<file path="src/rtl/serial_addsub.sv">
// serial_addsub
// Bit-serial adder/subtractor. A single 1-bit full-adder slice and a carry
// flip-flop process the operands one bit per clock, LSB first. Subtraction
// is done as a + ~b + 1: b is inverted when it is loaded, and the carry is
// preset to 1.
//
// Ports:
//   clk    - system clock, rising edge
//   rst    - synchronous active-high reset, overrides everything else
//   start  - request pulse, accepted only in IDLE or DONE
//   sub    - 0 = add, 1 = subtract (sampled together with start)
//   a, b   - operands (sampled together with start)
//   busy   - high while bits are being processed (WIDTH cycles)
//   done   - one-cycle pulse when result and flags are valid
//   result - sum or difference, held until the next completion
//   cout   - add: carry out; sub: borrow (1 when a < b unsigned)
//   ovf    - signed overflow
//   zero   - result == 0
module serial_addsub #(
  parameter int WIDTH = 8
) (
  input  logic             clk,
  input  logic             rst,
  input  logic             start,
  input  logic             sub,
  input  logic [WIDTH-1:0] a,
  input  logic [WIDTH-1:0] b,
  output logic             busy,
  output logic             done,
  output logic [WIDTH-1:0] result,
  output logic             cout,
  output logic             ovf,
  output logic             zero
);

  typedef enum logic [1:0] {
    IDLE  = 2'd0,
    SHIFT = 2'd1,
    DONE  = 2'd2
  } state_t;

  // One spare bit so the counter cannot wrap before WIDTH-1 is reached.
  localparam int CW = $clog2(WIDTH) + 1;
  localparam logic [CW-1:0] LAST = CW'(WIDTH - 1);

  state_t           state_reg;
  logic             busy_reg;
  logic             done_reg;
  logic [WIDTH-1:0] a_sh_reg;
  logic [WIDTH-1:0] b_sh_reg;
  logic [WIDTH-1:0] s_sh_reg;
  logic             carry_reg;
  logic [CW-1:0]    count_reg;
  logic             sub_q_reg;
  logic             a_msb_reg;
  logic             bx_msb_reg;
  logic [WIDTH-1:0] result_reg;
  logic             cout_reg;
  logic             ovf_reg;
  logic             zero_reg;

  // Operand B, conditionally inverted for subtraction.
  logic [WIDTH-1:0] bx;

  generate
    for (genvar gi = 0; gi < WIDTH; gi++) begin : g_binv
      assign bx[gi] = b[gi] ^ sub;
    end
  endgenerate

  // The single full-adder slice working on the current LSBs.
  logic             sum_bit;
  logic             carry_next;
  logic [WIDTH-1:0] s_sh_next;

  assign sum_bit    = a_sh_reg[0] ^ b_sh_reg[0] ^ carry_reg;
  assign carry_next = (a_sh_reg[0] & b_sh_reg[0]) |
                      (a_sh_reg[0] & carry_reg)   |
                      (b_sh_reg[0] & carry_reg);
  // Sum bits enter at the MSB, so after WIDTH steps the LSB has reached bit 0.
  assign s_sh_next  = {sum_bit, s_sh_reg[WIDTH-1:1]};

  always_ff @(posedge clk) begin
    if (rst) begin
      state_reg  <= IDLE;
      busy_reg   <= 1'b0;
      done_reg   <= 1'b0;
      a_sh_reg   <= '0;
      b_sh_reg   <= '0;
      s_sh_reg   <= '0;
      carry_reg  <= 1'b0;
      count_reg  <= '0;
      sub_q_reg  <= 1'b0;
      a_msb_reg  <= 1'b0;
      bx_msb_reg <= 1'b0;
      result_reg <= '0;
      cout_reg   <= 1'b0;
      ovf_reg    <= 1'b0;
      zero_reg   <= 1'b0;
    end else begin
      case (state_reg)
        // DONE accepts a new request exactly like IDLE, so that operations
        // can run back to back without an idle cycle in between.
        IDLE, DONE: begin
          done_reg <= 1'b0;
          if (start) begin
            a_sh_reg   <= a;
            b_sh_reg   <= bx;
            s_sh_reg   <= '0;
            carry_reg  <= sub;
            sub_q_reg  <= sub;
            a_msb_reg  <= a[WIDTH-1];
            bx_msb_reg <= bx[WIDTH-1];
            count_reg  <= '0;
            busy_reg   <= 1'b1;
            state_reg  <= SHIFT;
          end else begin
            state_reg  <= IDLE;
          end
        end

        SHIFT: begin
          a_sh_reg  <= a_sh_reg >> 1;
          b_sh_reg  <= b_sh_reg >> 1;
          s_sh_reg  <= s_sh_next;
          carry_reg <= carry_next;
          count_reg <= count_reg + CW'(1);
          if (count_reg == LAST) begin
            result_reg <= s_sh_next;
            // For subtraction a missing carry means a borrow.
            cout_reg   <= sub_q_reg ^ carry_next;
            // Overflow: both adder inputs share a sign that the sum does not.
            ovf_reg    <= (a_msb_reg == bx_msb_reg) && (sum_bit != a_msb_reg);
            zero_reg   <= (s_sh_next == '0);
            busy_reg   <= 1'b0;
            done_reg   <= 1'b1;
            state_reg  <= DONE;
          end
        end

        default: begin
          busy_reg  <= 1'b0;
          done_reg  <= 1'b0;
          state_reg <= IDLE;
        end
      endcase
    end
  end

  assign busy   = busy_reg;
  assign done   = done_reg;
  assign result = result_reg;
  assign cout   = cout_reg;
  assign ovf    = ovf_reg;
  assign zero   = zero_reg;

endmodule

</file>
<file path="config.mk">
export PLATFORM = asap7
export DESIGN_NAME = serial_addsub
export DESIGN_NICKNAME = d
export VERILOG_FILES = /design/src/rtl/serial_addsub.sv
export SDC_FILE = /design/constraint.sdc
export NUM_CORES = 1
export LEC_CHECK = 0
export ABC_AREA = 1
export BUFFER_PORTS_ARGS = -buffer_cell BUFx2_ASAP7_75t_R
export CELL_PAD_IN_SITES_DETAIL_PLACEMENT = 0
export CELL_PAD_IN_SITES_GLOBAL_PLACEMENT = 1
export CORE_UTILIZATION = 51
export CORNER = BC
export CTS_BUF_LIST = BUFx2_ASAP7_75t_R
export DETAILED_ROUTE_END_ITERATION = 8
export PLACE_DENSITY = 0.95
export SKIP_LAST_GASP = 1
export SLEW_MARGIN = 20
export SYNTH_ARGS = -nofsm -noshare
export SYNTH_HDL_FRONTEND = slang
export SYNTH_SLANG_ARGS = --single-unit
</file>
<file path="constraint.sdc">
# times in ps, capacitances in fF
create_clock -name clk -period 480 [get_ports clk]
set_clock_uncertainty 5 [all_clocks]
set_input_delay 24 -clock clk [delete_from_list [all_inputs] [get_ports clk]]
set_output_delay 24 -clock clk [all_outputs]
set_load 0.5 [all_outputs]
</file>
<file path="asap7_excerpts/config.mk">
# Some lines of asap7/config.mk
# A value set with ?= is a default, which the design's own settings replace.
export DONT_USE_CELLS          = *x1p*_ASAP7* *xp*_ASAP7*
export DONT_USE_CELLS          += SDF* ICG*
export PLACE_DENSITY ?= 0.60
export MIN_ROUTING_LAYER       ?= M2
export MIN_CLK_ROUTING_LAYER   ?= M4
export MAX_ROUTING_LAYER       ?= M7
</file>
<file path="asap7_excerpts/tech.lef">
# Some lines of asap7/lef/asap7_tech_1x_201209.lef
LAYER M1
  TYPE ROUTING ;
  DIRECTION VERTICAL ;
  PITCH 0.036 ;
  WIDTH 0.018 ;
END M1
LAYER M2
  TYPE ROUTING ;
  DIRECTION HORIZONTAL ;
  WIDTH 0.018 ;
  PITCH 0.045 0.036 ;
END M2
LAYER M3
  TYPE ROUTING ;
  DIRECTION VERTICAL ;
  PITCH 0.036 ;
  WIDTH 0.018 ;
END M3
LAYER M4
  TYPE ROUTING ;
  DIRECTION HORIZONTAL ;
  PITCH 0.048 ;
  WIDTH 0.024 ;
END M4
LAYER M5
  TYPE ROUTING ;
  DIRECTION VERTICAL ;
  PITCH 0.048 ;
  WIDTH 0.024 ;
END M5
LAYER M6
  TYPE ROUTING ;
  DIRECTION HORIZONTAL ;
  PITCH 0.064 ;
  WIDTH 0.032 ;
END M6
LAYER M7
  TYPE ROUTING ;
  DIRECTION VERTICAL ;
  PITCH 0.064 ;
  WIDTH 0.032 ;
  TYPE ROUTING ;
  DIRECTION VERTICAL ;
END M7
# Some lines of asap7/lef/asap7sc7p5t_28_R_1x_220121a.lef
SITE asap7sc7p5t
  CLASS CORE ;
  SIZE 0.054 BY 0.270 ;
END asap7sc7p5t
</file>
<file path="asap7_excerpts/setRC.tcl">
# Some lines of asap7/setRC.tcl
# kohm/um and fF/um, for estimates until the routed wires are extracted.
set_layer_rc -layer M2 -resistance 4.62311E-02 -capacitance 1.84542E-01
set_layer_rc -layer M3 -resistance 3.63251E-02 -capacitance 1.53955E-01
set_layer_rc -layer M4 -resistance 2.03083E-02 -capacitance 1.89434E-01
set_layer_rc -layer M5 -resistance 1.93005E-02 -capacitance 1.71593E-01
set_layer_rc -layer M6 -resistance 1.18619E-02 -capacitance 1.76146E-01
set_layer_rc -layer M7 -resistance 1.25311E-02 -capacitance 1.47030E-01
set_wire_rc -signal -resistance 3.23151E-02 -capacitance 1.73323E-01
set_wire_rc -clock -resistance 5.13971E-02 -capacitance 1.44549E-01
</file>
<file path="asap7_excerpts/cells.lib">
/* Parts of the Liberty data used for synthesis and timing (excerpt, values as in the source).
   Cells: for some kinds of gate, the type with the most total area after synthesis of the first
   run. Some cells of the worst setup path after synthesis of the first run are included. Some of
   that path's arcs have their delay table, in full. Of an arc's conditions, only those that set its
   delay on the path are kept. Further tables are examples, with their first few index points only.
   Units and nominal conditions, the same in each file, are given once. Everything else is left out.
   */
/* asap7/lib/NLDM/asap7sc7p5t_AO_RVT_FF_nldm_211120.lib.gz */
library (asap7sc7p5t_AO_RVT_FF_nldm_211120) {
  delay_model : table_lookup;
  capacitive_load_unit (1,ff);
  leakage_power_unit : "1pW";
  time_unit : "1ps";
  voltage_unit : "1V";
  input_threshold_pct_fall : 50;
  input_threshold_pct_rise : 50;
  nom_temperature : 0;
  nom_voltage : 0.77;
  output_threshold_pct_fall : 50;
  output_threshold_pct_rise : 50;
  slew_lower_threshold_pct_fall : 10;
  slew_lower_threshold_pct_rise : 10;
  slew_upper_threshold_pct_fall : 90;
  slew_upper_threshold_pct_rise : 90;
  operating_conditions (PVT_0P77V_0C) {
    process : 1;
    temperature : 0;
    voltage : 0.77;
  }
  power_lut_template (power_template_7x7_x1) {
    variable_1 : input_transition_time;
    variable_2 : total_output_net_capacitance;
  }
  cell (AOI21x1_ASAP7_75t_R) {
    area : 0.11664;
    leakage_power () {
      value : 80.7926;
    }
    pin (Y) {
      direction : output;
      function : "(!A1 * !B) + (!A2 * !B)";
      internal_power () {
        related_pin : "B";
        when : "(!A1 * !A2)";
        rise_power (power_template_7x7_x1) {
          index_1 ("5, 10");
          index_2 ("0.36, 0.72");
          values ( \
            "0.3248, 0.329582", \
            "0.319334, 0.321987" \
          );
        }
      }
    }
    pin (A1) {
      direction : input;
      capacitance : 1.23979;
    }
    pin (A2) {
      direction : input;
      capacitance : 1.08977;
    }
    pin (B) {
      direction : input;
      capacitance : 1.24162;
    }
  }
}
/* asap7/lib/NLDM/asap7sc7p5t_SIMPLE_RVT_FF_nldm_211120.lib.gz */
library (asap7sc7p5t_SIMPLE_RVT_FF_nldm_250407) {
  lu_table_template (delay_template_7x7) {
    variable_1 : input_net_transition;
    variable_2 : total_output_net_capacitance;
  }
  cell (FAx1_ASAP7_75t_R) {
    area : 0.20412;
    pin (CON) {
      direction : output;
      function : "(!A * !B) + (!A * !CI) + (!B * !CI)";
    }
    pin (SN) {
      direction : output;
      function : "(A * B * !CI) + (A * !B * CI) + (!A * B * CI) + (!A * !B * !CI)";
      timing () {
        related_pin : "CON";
        timing_sense : negative_unate;
        timing_type : combinational_fall;
        when : "(A * B * !CI)";
        cell_fall (delay_template_7x7) {
          index_1 ("5, 10, 20, 40, 80, 160, 320");
          index_2 ("0.72, 1.44, 2.88, 5.76, 11.52, 23.04, 46.08");
          values ( \
            "7.15194, 9.48993, 14.0492, 23.0792, 41.0455, 76.9459, 148.735", \
            "8.70379, 11.0591, 15.6481, 24.691, 42.6825, 78.641, 150.401", \
            "10.9948, 13.9784, 18.8342, 27.9217, 45.9407, 81.909, 153.672", \
            "13.8285, 17.8343, 24.2401, 34.3816, 52.4539, 88.3954, 160.232", \
            "17.2182, 22.5335, 31.1232, 44.5893, 65.3944, 101.455, 173.248", \
            "21.0474, 28.0809, 39.5553, 57.6479, 85.2604, 127.301, 199.539", \
            "24.6668, 33.987, 49.1395, 73.3389, 110.231, 166.331, 251.124" \
          );
        }
      }
    }
    pin (A) {
      direction : input;
      capacitance : 2.04328;
    }
    pin (B) {
      direction : input;
      capacitance : 2.24198;
    }
    pin (CI) {
      direction : input;
      capacitance : 1.65129;
    }
  }
  cell (NOR2x1_ASAP7_75t_R) {
    area : 0.08748;
    cell_leakage_power : 45.8729;
    leakage_power () {
      value : 45.8729;
    }
    pin (Y) {
      direction : output;
      function : "(!A * !B)";
      timing () {
        related_pin : "A";
        timing_sense : negative_unate;
        timing_type : combinational;
        cell_rise (delay_template_7x7) {
          index_1 ("5, 10, 20, 40, 80, 160, 320");
          index_2 ("0.72, 1.44, 2.88, 5.76, 11.52, 23.04, 46.08");
          values ( \
            "6.86443, 8.7756, 12.5136, 19.903, 34.6269, 64.0376, 122.84", \
            "8.09743, 10.0696, 13.8263, 21.2394, 35.9857, 65.4102, 124.214", \
            "9.68593, 12.0373, 16.2116, 23.694, 38.4751, 67.9067, 126.715", \
            "11.8207, 14.7139, 19.708, 28.227, 43.2802, 72.8003, 131.671", \
            "14.3046, 18.1744, 24.5239, 34.8944, 52.2046, 82.3969, 141.324", \
            "17.0951, 22.3245, 30.7872, 44.084, 65.2124, 100.05, 160.623", \
            "20.6172, 27.5904, 38.7637, 56.2782, 83.3718, 126.063, 195.986" \
          );
        }
      }
    }
    pin (A) {
      direction : input;
      capacitance : 1.08944;
    }
    pin (B) {
      direction : input;
      capacitance : 1.10419;
    }
  }
}
/* asap7/lib/NLDM/asap7sc7p5t_SEQ_RVT_FF_nldm_220123.lib */
library (asap7sc7p5t_SEQ_RVT_FF_nldm_220123) {
  lu_table_template (delay_template_7x7) {
    variable_1 : input_net_transition;
    variable_2 : total_output_net_capacitance;
  }
  power_lut_template (passive_power_template_7x1) {
    variable_1 : input_transition_time;
  }
  cell (DFFHQNx1_ASAP7_75t_R) {
    area : 0.2916;
    leakage_power () {
      value : 150.698;
    }
    pin (QN) {
      direction : output;
      function : "IQN";
      timing () {
        related_pin : "CLK";
        timing_sense : non_unate;
        timing_type : rising_edge;
        cell_fall (delay_template_7x7) {
          index_1 ("5, 10, 20, 40, 80, 160, 320");
          index_2 ("0.72, 1.44, 2.88, 5.76, 11.52, 23.04, 46.08");
          values ( \
            "32.221, 35.789, 41.5655, 50.4255, 65.2031, 92.4605, 145.878", \
            "33.746, 37.3171, 43.095, 51.954, 66.7169, 93.9906, 147.409", \
            "36.461, 40.0331, 45.8049, 54.6668, 69.46, 96.7046, 150.123", \
            "40.3932, 43.9543, 49.7248, 58.5865, 73.3693, 100.627, 154.045", \
            "45.564, 49.1282, 54.8955, 63.7651, 78.5317, 105.809, 159.231", \
            "52.3004, 55.8437, 61.6145, 70.4879, 85.2735, 112.537, 165.966", \
            "60.604, 64.1543, 69.9242, 78.7897, 93.5819, 120.861, 174.31" \
          );
        }
      }
    }
    pin (CLK) {
      direction : input;
      capacitance : 0.52201;
      internal_power () {
        when : "(!D * !QN)";
        fall_power (passive_power_template_7x1) {
          index_1 ("5, 10");
          values ( \
            "0.729938, 0.724046" \
          );
        }
      }
    }
    pin (D) {
      direction : input;
      capacitance : 0.62135;
    }
    ff (IQN,IQNN) {
      clocked_on : "CLK";
      next_state : "!D";
    }
  }
}
</file>
Word level (Yosys, flattened, before mapping). Cells that the tools add are included.

Word-level logic and storage cells: 66. Input bits: 20. Register bits after elaboration: 47. Output and inout bits: 13.

Muxes and demuxes: 16. Reductions and logical operators: 10. Equality and inequality tests: 7. Bitwise gates (word level): 17. $add $sub $neg: 1.

Operators by type and width (number): $pmux W8 S2 (3); $mux W8 (3); $xor A1 B1 Y1 (11); $logic_not A8 Y1 (1); $pmux W4 S2 (1); $reduce_and A2 Y1 (4); $add A4 B1 Y4 const B (1); $eq A4 B3 Y1 const B (1); $mux W1 (4); $mux W4 (1); $ne A2 B2 Y1 const B (2); $pmux W1 S2 (2); $pmux W2 S2 (1); $reduce_or A2 Y1 (2); $and A1 B1 Y1 (3); $eq A2 B1 Y1 const B (1); $eq A2 B2 Y1 const B (1); $logic_not A2 Y1 (1); $mux W2 (1); $or A1 B1 Y1 (2); $reduce_bool A2 Y1 (1); $eq A1 B1 Y1 (1); $logic_and A1 B1 Y1 (1); $ne A1 B1 Y1 (1); $not A1 Y1 (1).

Longest topological paths before layout. Gate-level depths: netlist of the first run.

Word-level depth: 4. Mapped depth: 7. Mapped depth without buffers: 6.

Worst setup path after synthesis of the first run. Ideal clock, no wire load.

Kind: register -> register. From: reg b_sh_reg[0]. To: reg zero_reg (netlist: zero). Library setup time: 15.4 ps. Buffers on the path: 1. Stages on the path, launching flop included: 8. Required time: 459.6 ps. Data arrival time: 149.3 ps. Clock period less this slack: 169.6 ps. Setup slack: 310.4 ps. Cell sequence: DFFHQNx1 FAx1 BUFx2 NOR2x1 NAND2x1 NOR2x1 NOR2x1 NOR2x1.

Longest elaborated chain between the ends: 3.

Ends and longest elaborated chain: start, declared (RTL line 50) `logic [WIDTH-1:0] b_sh_reg;`; start signal, assigned (RTL line 124) `b_sh_reg <= b_sh_reg >> 1;`; $xor A1 B1 Y1 (2 in a row) (RTL line 76) `assign sum_bit = a_sh_reg[0] ^ b_sh_reg[0] ^ carry_reg;`; net sum_bit (RTL line 72) `logic sum_bit;`; $logic_not A8 Y1 (RTL line 134) `zero_reg <= (s_sh_next == '0);`; end signal, assigned (RTL line 134); end, declared (RTL line 60) `logic zero_reg;`.

The timed path passes the listed nets, and every way through them passes these cells. A chain may end at the register's enable or synchronous reset.

Worst setup path after layout of the first run.
From: reg state_reg[0]. To: reg result_reg[7] (netlist: result[7]).

Longest elaborated chain between the ends: 2.

Ends and longest elaborated chain: start, declared (RTL line 46) `state_t state_reg;`; start signal, assigned (RTL line 85) `state_reg <= IDLE;`; start signal, assigned (RTL line 116) `state_reg <= SHIFT;`; start signal, assigned (RTL line 118) `state_reg <= IDLE;`; $eq A2 B1 Y1 (RTL line 101) `case (state_reg)`; $reduce_and A2 Y1 (no line); end signal, assigned (RTL line 129) `result_reg <= s_sh_next;`; end, declared (RTL line 57) `logic [WIDTH-1:0] result_reg;`.

No other way between the ends.

The excerpt's cells in the synthesized netlist of the first run.
Cells by type: DFFHQNx1 (number 46, total area 13.414 um^2); AOI21x1 (number 28, total area 3.266 um^2); NOR2x1 (number 35, total area 3.062 um^2); FAx1 (number 1, total area 0.204 um^2); other types (21) (number 157, total area 13.924 um^2); all cells (number 267, total area 33.869 um^2).

Cell delays on the worst setup path before layout of the first run. Ideal clock, no wire load.

Kind: register -> register. Clock arrival at the launching flip-flop: 0.0 ps.

Arcs: DFFHQNx1 (pins CLK to QN, edge in and out rise to fall, slew at the input 0.0 ps, fanout 2, output load 2.93 fF, cell delay 40.2 ps, arrival at the output 40.2 ps); FAx1 (pins B to CON, edge in and out fall to rise, slew at the input 25.0 ps, fanout 2, output load 2.24 fF, cell delay 28.9 ps, arrival at the output 69.1 ps); FAx1 (pins CON to SN, edge in and out rise to fall, slew at the input 42.3 ps, fanout 1, output load 0.58 fF, cell delay 13.2 ps, arrival at the output 82.3 ps); BUFx2 (pins A to Y, edge in and out fall to fall, slew at the input 20.5 ps, fanout 5, output load 5.24 fF, cell delay 23.6 ps, arrival at the output 105.9 ps); NOR2x1 (pins A to Y, edge in and out fall to rise, slew at the input 16.2 ps, fanout 1, output load 1.08 fF, cell delay 10.2 ps, arrival at the output 116.1 ps); NAND2x1 (pins B to Y, edge in and out rise to fall, slew at the input 12.8 ps, fanout 1, output load 1.09 fF, cell delay 7.6 ps, arrival at the output 123.7 ps); NOR2x1 (pins A to Y, edge in and out fall to rise, slew at the input 9.5 ps, fanout 1, output load 1.10 fF, cell delay 9.0 ps, arrival at the output 132.7 ps); NOR2x1 (pins B to Y, edge in and out rise to fall, slew at the input 10.6 ps, fanout 1, output load 1.09 fF, cell delay 8.2 ps, arrival at the output 140.9 ps); NOR2x1 (pins A to Y, edge in and out fall to rise, slew at the input 13.4 ps, fanout 1, output load 0.62 fF, cell delay 8.4 ps, arrival at the output 149.3 ps).

Data arrival time: 149.3 ps. Required time: 459.6 ps. Setup slack: 310.4 ps.

==> results.cfg, run 1 <==
[status]
outcome = finished, final reports clean

[route]
dr_wl_m4_microns = 39
drt-initial-drc-count = 31
detail-route-antenna-nets = 0
vias = 2056
routed-wl-m3_microns = 235
routed_wirelength_microns = 506
highest_layer = M5
drc = 0
m2_length_microns = 213
wire_per_inst_microns = 1.39
via_per_inst = 5.66
dr.pass1.iters = 2

[critical_path]
r2r_start = state_reg[0]
start_kind = flop
cpMaxStageDelayCell = NAND3x1
rr_worst_depth = 4
r2r_end = result[7]
reg2reg_slack_ps = 246
path_cells = NOR2x2, NAND3x1, OAI21x1, NOR2x1
crit_required_ps = 505
cpPeakStageDelay_ps = 79
endpoint_kind = flop
crit_type = flop to flop
crit_fanout = 22
cp.arrival_ps = 260

[placement]
hpwl_microns = 362
gp_congestion = 0.512
dp_cells = 344
io_buffer_count = 32
dpl_cell_area_sq_um = 36.7

[sta]
min_period_ps = 234
setup-violations-final = 0
fin_hold_ws_ps = 1.01
fmax_mhz = 4270
hold_viol_final = 0
rsz0062_at_grt = no
finalCritPeriodShare = 0.488
worst_pin_slew_ps = 153
slew_headroom = 0.520
tns_ps = 0
slew_viol_final = 0

[floorplan]
start_util = 0.534
die_y_microns = 10.1
core_area_sq_um = 63.4
dieArea_sq_um = 103
rows = 29
die_w_microns = 10.1
io_pins = 33

[power_and_ir_drop]
power_uw = 275
p_per_area_nw_per_um2 = 7230
power.leakage_nw = 22.0
ir_worst_vdd_v = 0.00174

[cts]
clockRootBuffer = BUFx2
numCtsBuffers = 5
clock_path_buffers = 2
clock_sinks = 46
clkTransAtPathRegs_ps = 30
cts_tree = done
htree_levels = 2
postCtsResizedCells = 0
clk_latency_ps = 41

[cells_and_area]
area_delta_synth_final_pct = 12.5
design_area_sq_um = 38.1
antenna_cells = 0
layout_common_cells = BUFx2, INVx1, DFFHQNx1
nNetsFinal = 325
layout_commonest_cell = BUFx2
drive_gt1_frac = 0.272
instances_no_fill = 363

[yosys]
ys_types = 25
ys.flop_type = DFFHQNx1
syn_nets = 288
syn_inst = 267
yosys_warnings = 1
seq_area_frac_synth = 0.396
ys_top_cells_by_area = DFFHQNx1, AOI21x1, NOR2x1
synth.top_cell.area_share = 0.396
synth_top_cell_by_area = DFFHQNx1
synthArstFlopShare = 0
syn_avg_cell_area_sq_um = 0.127
ys_ff_latch = 46
netlist_area_sq_um = 33.9

[global_route]
grtUsageTotal = 0.0654
grt_max_degree = 31
overflow = 0
first_global_vias = 2110
grt_pass1_wl_microns = 869

[worst_hold_path]
min_from = a[1]
min_to = a_sh_reg[1]
whs_path_depth = 4
min-delay-path-class = primary input to flop

[run]
maxCapViolCount = 0
==> stage by stage <==
step                 util  setup WS (ps)
floorplan               -            310
global placement    0.579            237
detailed placement  0.579            237
CTS                 0.598            245
global route        0.601            236
finish              0.601            246
==> layout make-up <==
class | count | area [sq um]
clock buffers | 5 | 0.365
clock inverters | 3 | 0.190
fillers | 339 | 25.3
inverters | 48 | 2.16
multi-input cells | 160 | 17.1
flip-flops and latches | 46 | 13.4
well taps | 58 | 1.69
repair buffers | 43 | 3.13
==> where the power goes <==
| group | switching [mW] | total [mW] | internal, mW |
|---|---|---|---|
| Clock | 0.0480 | 0.0649 | 0.0169 |
| Combinational | 0.0326 | 0.0543 | 0.0217 |
| Sequential | 0.00449 | 0.156 | 0.152 |
==> timing repair <==
item | in CTS | in global routing
setup buffers | 0 | 0
hold buffers | 9 | 2
hold endpoints to repair | 9 | 2
==> cell usage after synthesis, types with 5 or more instances <==
| cell | count |
|---|---|
| AND2x2 | 14 |
| NOR2x1 | 35 |
| DFFHQNx1 | 46 |
| XOR2x2 | 7 |
| NAND2x1 | 27 |
| AOI21x1 | 28 |
| AO22x1 | 7 |
| INVx1 | 46 |
| OA21x2 | 5 |
| OAI21x1 | 13 |
| BUFx2 | 7 |
| AOI22x1 | 7 |
==> worst max-delay path, delay by kind of cell, from the launching register on <==
kind | cells | cell delay (ps)
AO/OA/AOI/OAI | 1 | 16
flip-flops | 1 | 62
AND/OR/NAND/NOR | 3 | 131
==> cell families (layout without fill, tap and decap cells) <==
family,count (synthesis),in the layout,synth area share
compound gates,66,66,0.233
xor+xnor,8,8,0.0379
fa+ha+maj,1,1,0.00603
buf+inv,61,99,0.0977
flops,46,46,0.396
simple gates,85,85,0.229
==> how the worst max path moves through the flow <==
stage	start	to	slack [ps]
after floorplan	b_sh_reg[0]	zero	310
after global placement	rst	count_reg[1]	237
after detailed placement	rst	count_reg[1]	237
after CTS	state_reg[0]	zero	245
after global routing	state_reg[0]	zero	236
final	state_reg[0]	result[7]	246
==> routing by layer <==
metal	track usage	vias up
M1	-	899
M2	0.145	1056
M3	0.125	77
M4	0.0288	24
M5	0.0211	0
M6	0	0
M7	0	-
No activity file was read; power rests on OpenSTA's default activity.
==> run 2, diff against run 1 <==
ABC_AREA = 0   (was 1)
CORE_UTILIZATION = 43   (was 51)
PLACE_DENSITY = 0.87   (was 0.95)
clock period = 190 ps   (was 480 ps; I/O delays follow)
==> results.cfg, run 2 <==
[sta]
finalCritPeriodShare = 0.937
setup-violations-final = 0
fmax_mhz = 5620
slew_viol_final = 0
setup_slack_ps = 11.9
min_period_ps = 178
slew_headroom = 0.865
worst_pin_slew_ps = 43.2
hold_viol_final = 0
rsz0062_at_grt = no

[placement]
dp_cells = 307
dpl_cell_area_sq_um = 34.3
gp_congestion = 0.522
pre_cts_ws_ps = -9.66
io_buffer_count = 32
hpwl_microns = 349

[yosys]
ys_top_cells_by_count = DFFHQNx1, INVx1, OA21x2
netlist_area_sq_um = 30.5
yosys.cell_count.top_type = DFFHQNx1
syn_nets = 239
ys.flop_type = DFFHQNx1
synth_top_cell_by_area = DFFHQNx1
synthArstFlopShare = 0
ys_ff_latch = 46
ys_top_cells_by_area = DFFHQNx1, OA21x2, OAI22x1
ys_types = 27
seq_area_frac_synth = 0.440
yosys_warnings = 1
syn_inst = 218
syn_avg_cell_area_sq_um = 0.140
synth.top_cell.area_share = 0.440

[route]
dr.pass1.iters = 4
via_per_inst = 5.98
detail-route-antenna-nets = 0
vias = 2045
drt-initial-drc-count = 22
routed_wirelength_microns = 503
drc = 0
wire_per_inst_microns = 1.47

[global_route]
overflow = 0
grt_max_degree = 21
first_global_vias = 2039
grt_pass1_wl_microns = 864
grtUsageTotal = 0.0600

[power_and_ir_drop]
power.leakage_nw = 22.4
p_per_area_nw_per_um2 = 19000
ir_worst_vdd_v = 0.00405

[cts]
clkTransAtPathRegs_ps = 30
clockRootBuffer = BUFx2
clk_latency_ps = 40
clock_path_buffers = 2
postCtsResizedCells = 0
cts_tree = done
htree_levels = 2
clock_sinks = 46
numCtsBuffers = 5

[cells_and_area]
instances_no_fill = 342
fillers = 353
antenna_cells = 0
area_delta_synth_final_pct = 20.7
layout_commonest_cell = BUFx2
nNetsFinal = 302
ff_latch_area_sq_um = 13.4
design_area_sq_um = 36.8
drive_gt1_frac = 0.468
layout_common_cells = BUFx2, DFFHQNx1, INVx1
multiInputGateArea_sq_um = 14.4

[critical_path]
start_kind = flop
crit_fanout = 2
r2r_end = zero
reg2reg_slack_ps = 12
rr_worst_depth = 5
r2r_start = carry_reg
crit_required_ps = 217
crit_type = flop to flop
cp.arrival_ps = 206
endpoint_kind = flop

[worst_hold_path]
min_from = a[0]
min-delay-path-class = primary input to flop
whs_path_depth = 4
min_to = a_sh_reg[0]

[floorplan]
rows = 30
core_area_sq_um = 67.8
start_util = 0.450
die_w_microns = 10.4
die_y_microns = 10.4
io_pins = 33
dieArea_sq_um = 109

[status]
outcome = finished, final reports clean

[run]
maxCapViolCount = 0
run 2: cell types whose count changed in the layout (fill, tap and decap cells not counted), moves of 13 or more:
cell,before,now
OA211x2,0,13
NOR2x1,35,21
AOI21x1,28,2
OA21x2,5,23
BUFx2,48,64
NAND2x1,27,14
INVx1,46,25
OAI22x1,1,14
OAI21x1,13,0
run 2: stage by stage:
stage               hold WS, ps  power [mW]  setup TNS, ps   util
floorplan                  21.2       0.520          -8.39      -
global placement           27.5       0.537          -7.29  0.506
detailed placement         27.5       0.538          -9.66  0.506
CTS                       0.821       0.703              0  0.543
global route              0.378       0.720              0  0.543
finish                     1.39       0.701              0  0.543
run 2: report_power, final:
group / internal, mW / total [mW] / switching (mW)
registers: 0.383 / 0.397 / 0.0142
logic: 0.0765 / 0.140 / 0.0638
clock network: 0.0462 / 0.163 / 0.117
total: 0.506 / 0.701 / 0.195
run 2: final cells by class:
cell class	count	area share
Tap cell	60	0.0475
Timing Repair Buffer	72	0.151
Inverter	26	0.0313
Multi-Input combinational cell	130	0.390
Clock buffer	6	0.0119
Clock inverter	2	0.00317
Sequential cell	46	0.364
run 2: logic make-up (layout without fill, tap and decap cells):
logic type	after synthesis	in the layout	share of synthesized area
compound gates	64	64	0.243
simple gates	55	55	0.169
flops	46	46	0.440
buf+inv	42	106	0.0889
xor+xnor	10	10	0.0526
fa+ha+maj	1	1	0.00669
run 2: worst max-delay path, stage by stage, from the launching register on:
cell      delay (ps)
DFFHQNx1          50
FAx1              45
INVx1             15
AND4x1            23
AO21x1            13
OA211x2           19
run 2: per-layer routing:
layer | global-route usage | wire (microns)
M4 | 0.0233 | 39
M2 | 0.142 | 226
M7 | 0 | 0
M5 | 0.0211 | 18
M6 | 0 | 0
M3 | 0.109 | 218
run 2: repair_timing:
action	4_1_cts	5_1_grt
setup buffers	1	0
hold buffers	26	0
hold endpoints to repair	23	0
setup endpoints to repair	1	0
run 2: how the worst max path moves through the flow:
stage	start	endpoint	slack (ps)	depth (start not counted)
2_1_floorplan	a_sh_reg[0]	zero	-8	5
3_3_place_gp	a_sh_reg[0]	zero	-7	5
3_5_place_dp	a_sh_reg[0]	zero	-10	5
4_1_cts	carry_reg	zero	14	5
5_1_grt	carry_reg	zero	8	5
6_report	carry_reg	zero	12	5
==> run 3, diff against run 2 <==
PLACE_DENSITY = 0.78   (was 0.87)
SETUP_SLACK_MARGIN = 20.0   (was unset)
==> results.cfg, run 3 (same netlist as run 2, synthesis figures left out) <==
[route]
wire_per_inst_microns = 1.51
drt-initial-drc-count = 32
vias = 2093
drc = 0
detail-route-antenna-nets = 0
via_per_inst = 6.10
routed_wirelength_microns = 518
dr.pass1.iters = 3

[cts]
clockRootBuffer = BUFx2
cts_tree = done
htree_levels = 2
clkTransAtPathRegs_ps = 32
clk_latency_ps = 41
clock_path_buffers = 2
numCtsBuffers = 5
clock_sinks = 46

[critical_path]
path_cells = FAx1, BUFx3, INVx2, AND4x1, AO21x1, OA211x2
cpPeakStageDelay_ps = 49
endpoint_kind = flop
start_kind = flop
crit_family = flip-flops
cpMaxStageDelayCell = DFFHQNx1
cp.arrival_ps = 212
crit_required_ps = 218
crit_type = flop to flop
crit_fanout = 3
path_buf_inv = 2

[power_and_ir_drop]
p_per_area_nw_per_um2 = 19200
power.leakage_nw = 22.7
ir_worst_vdd_v = 0.00444

[status]
outcome = finished, final reports clean

[cells_and_area]
area_delta_synth_final_pct = 21.5
finalCoreUtilization = 0.546
antenna_cells = 0
layout_commonest_cell = BUFx2
drive_gt1_frac = 0.477
layout_common_cells = BUFx2, DFFHQNx1, INVx1
fillers = 394
nNetsFinal = 303

[floorplan]
die_y_microns = 10.4
core_area_sq_um = 67.8
start_util = 0.450
die_w_microns = 10.4
dieArea_sq_um = 109
rows = 30
io_pins = 33

[sta]
setup_slack_ps = 5.78
min_period_ps = 184
worst_pin_slew_ps = 52.1
hold_viol_final = 0
slew_viol_final = 0
fmax_mhz = 5430
rsz0062_at_grt = yes
setup-violations-final = 0
slew_headroom = 0.837
finalCritPeriodShare = 0.970

[placement]
io_buffer_count = 32
gp_congestion = 0.515
pre_cts_ws_ps = -7.73
hpwl_microns = 352

[run]
maxCapViolCount = 0

[global_route]
grtUsageTotal = 0.0603
grt_max_degree = 24
overflow = 0
grt_pass1_wl_microns = 864
first_global_vias = 1984

[worst_hold_path]
min-delay-path-class = primary input to flop
[run 3: cell count changes in the layout (fill, tap and decap cells not counted)]
cell,before,now
BUFx2,64,65
BUFx3,12,10
BUFx4f,0,1
BUFx6f,2,3
DFFHQNx1,46,45
DFFHQNx2,0,1
INVx1,25,24
INVx2,3,2
INVx3,0,1
INVx4,0,1
[run 3: through the flow]
| stage | setup TNS (ps) | total power, mW | instances | hold WS [ps] | cell area, sq um |
|---|---|---|---|---|---|
| floorplan | -8.09 | 0.520 | 218 | 21.2 | 30.5 |
| global placement | -7.12 | 0.537 | 305 | 27.4 | 34.2 |
| detailed placement | -7.73 | 0.537 | 305 | 27.2 | 34.2 |
| CTS | 0 | 0.716 | 342 | 0.169 | 36.9 |
| global route | -0.843 | 0.733 | 343 | 2.25 | 37.0 |
| finish | 0 | 0.713 | 343 | 2.83 | 37.0 |
[run 3: worst paths after layout]
kind	start	end	slack, ps	cells after the start
max	b_sh_reg[0]	zero	6	6
min	rst	state_reg[1]	3	4
max reg2reg	b_sh_reg[0]	zero	6	6
min reg2reg	done	done	32	1
[run 3: area by class of cell]
| class | instances | area [sq um] | share of cell area |
|---|---|---|---|
| Clock buffer | 6 | 0.437 | 0.0118 |
| Clock inverter | 2 | 0.160 | 0.00433 |
| Inverter | 26 | 1.17 | 0.0315 |
| Multi-Input combinational cell | 130 | 14.4 | 0.388 |
| Sequential cell | 46 | 13.4 | 0.362 |
| Tap cell | 60 | 1.75 | 0.0472 |
| Timing Repair Buffer | 73 | 5.73 | 0.155 |
[run 3: repair_timing]
action | 4_1_cts | 5_1_grt
hold endpoints to repair | 23 | 2
hold buffers | 26 | 1
pin swaps | 1 | 0
gates resized for setup | 2 | 1
gates cloned | 0 | 0
setup buffers | 3 | 0
setup endpoints to repair | 9 | 4
[run 3: tightest hold or removal path, stage by stage]
cell and delay, ps:
BUFx2 10, BUFx2 15, OR3x1 15, NOR2x1 10
[run 3: layer usage]
| layer | vias up | track usage | routed length [microns] |
|---|---|---|---|
| M4 | 19 | 0.0222 | 37 |
| M5 | 0 | 0.0204 | 19 |
| M2 | 1121 | 0.143 | 230 |
| M6 | 0 | 0 | 0 |
| M3 | 89 | 0.110 | 230 |
| M7 | - | 0 | 0 |
| M1 | 864 | - | - |
[run 3: power breakdown]
| part | internal, mW | switching (mW) |
|---|---|---|
| registers | 0.384 | 0.0143 |
| logic | 0.0781 | 0.0647 |
| clock network | 0.0493 | 0.123 |
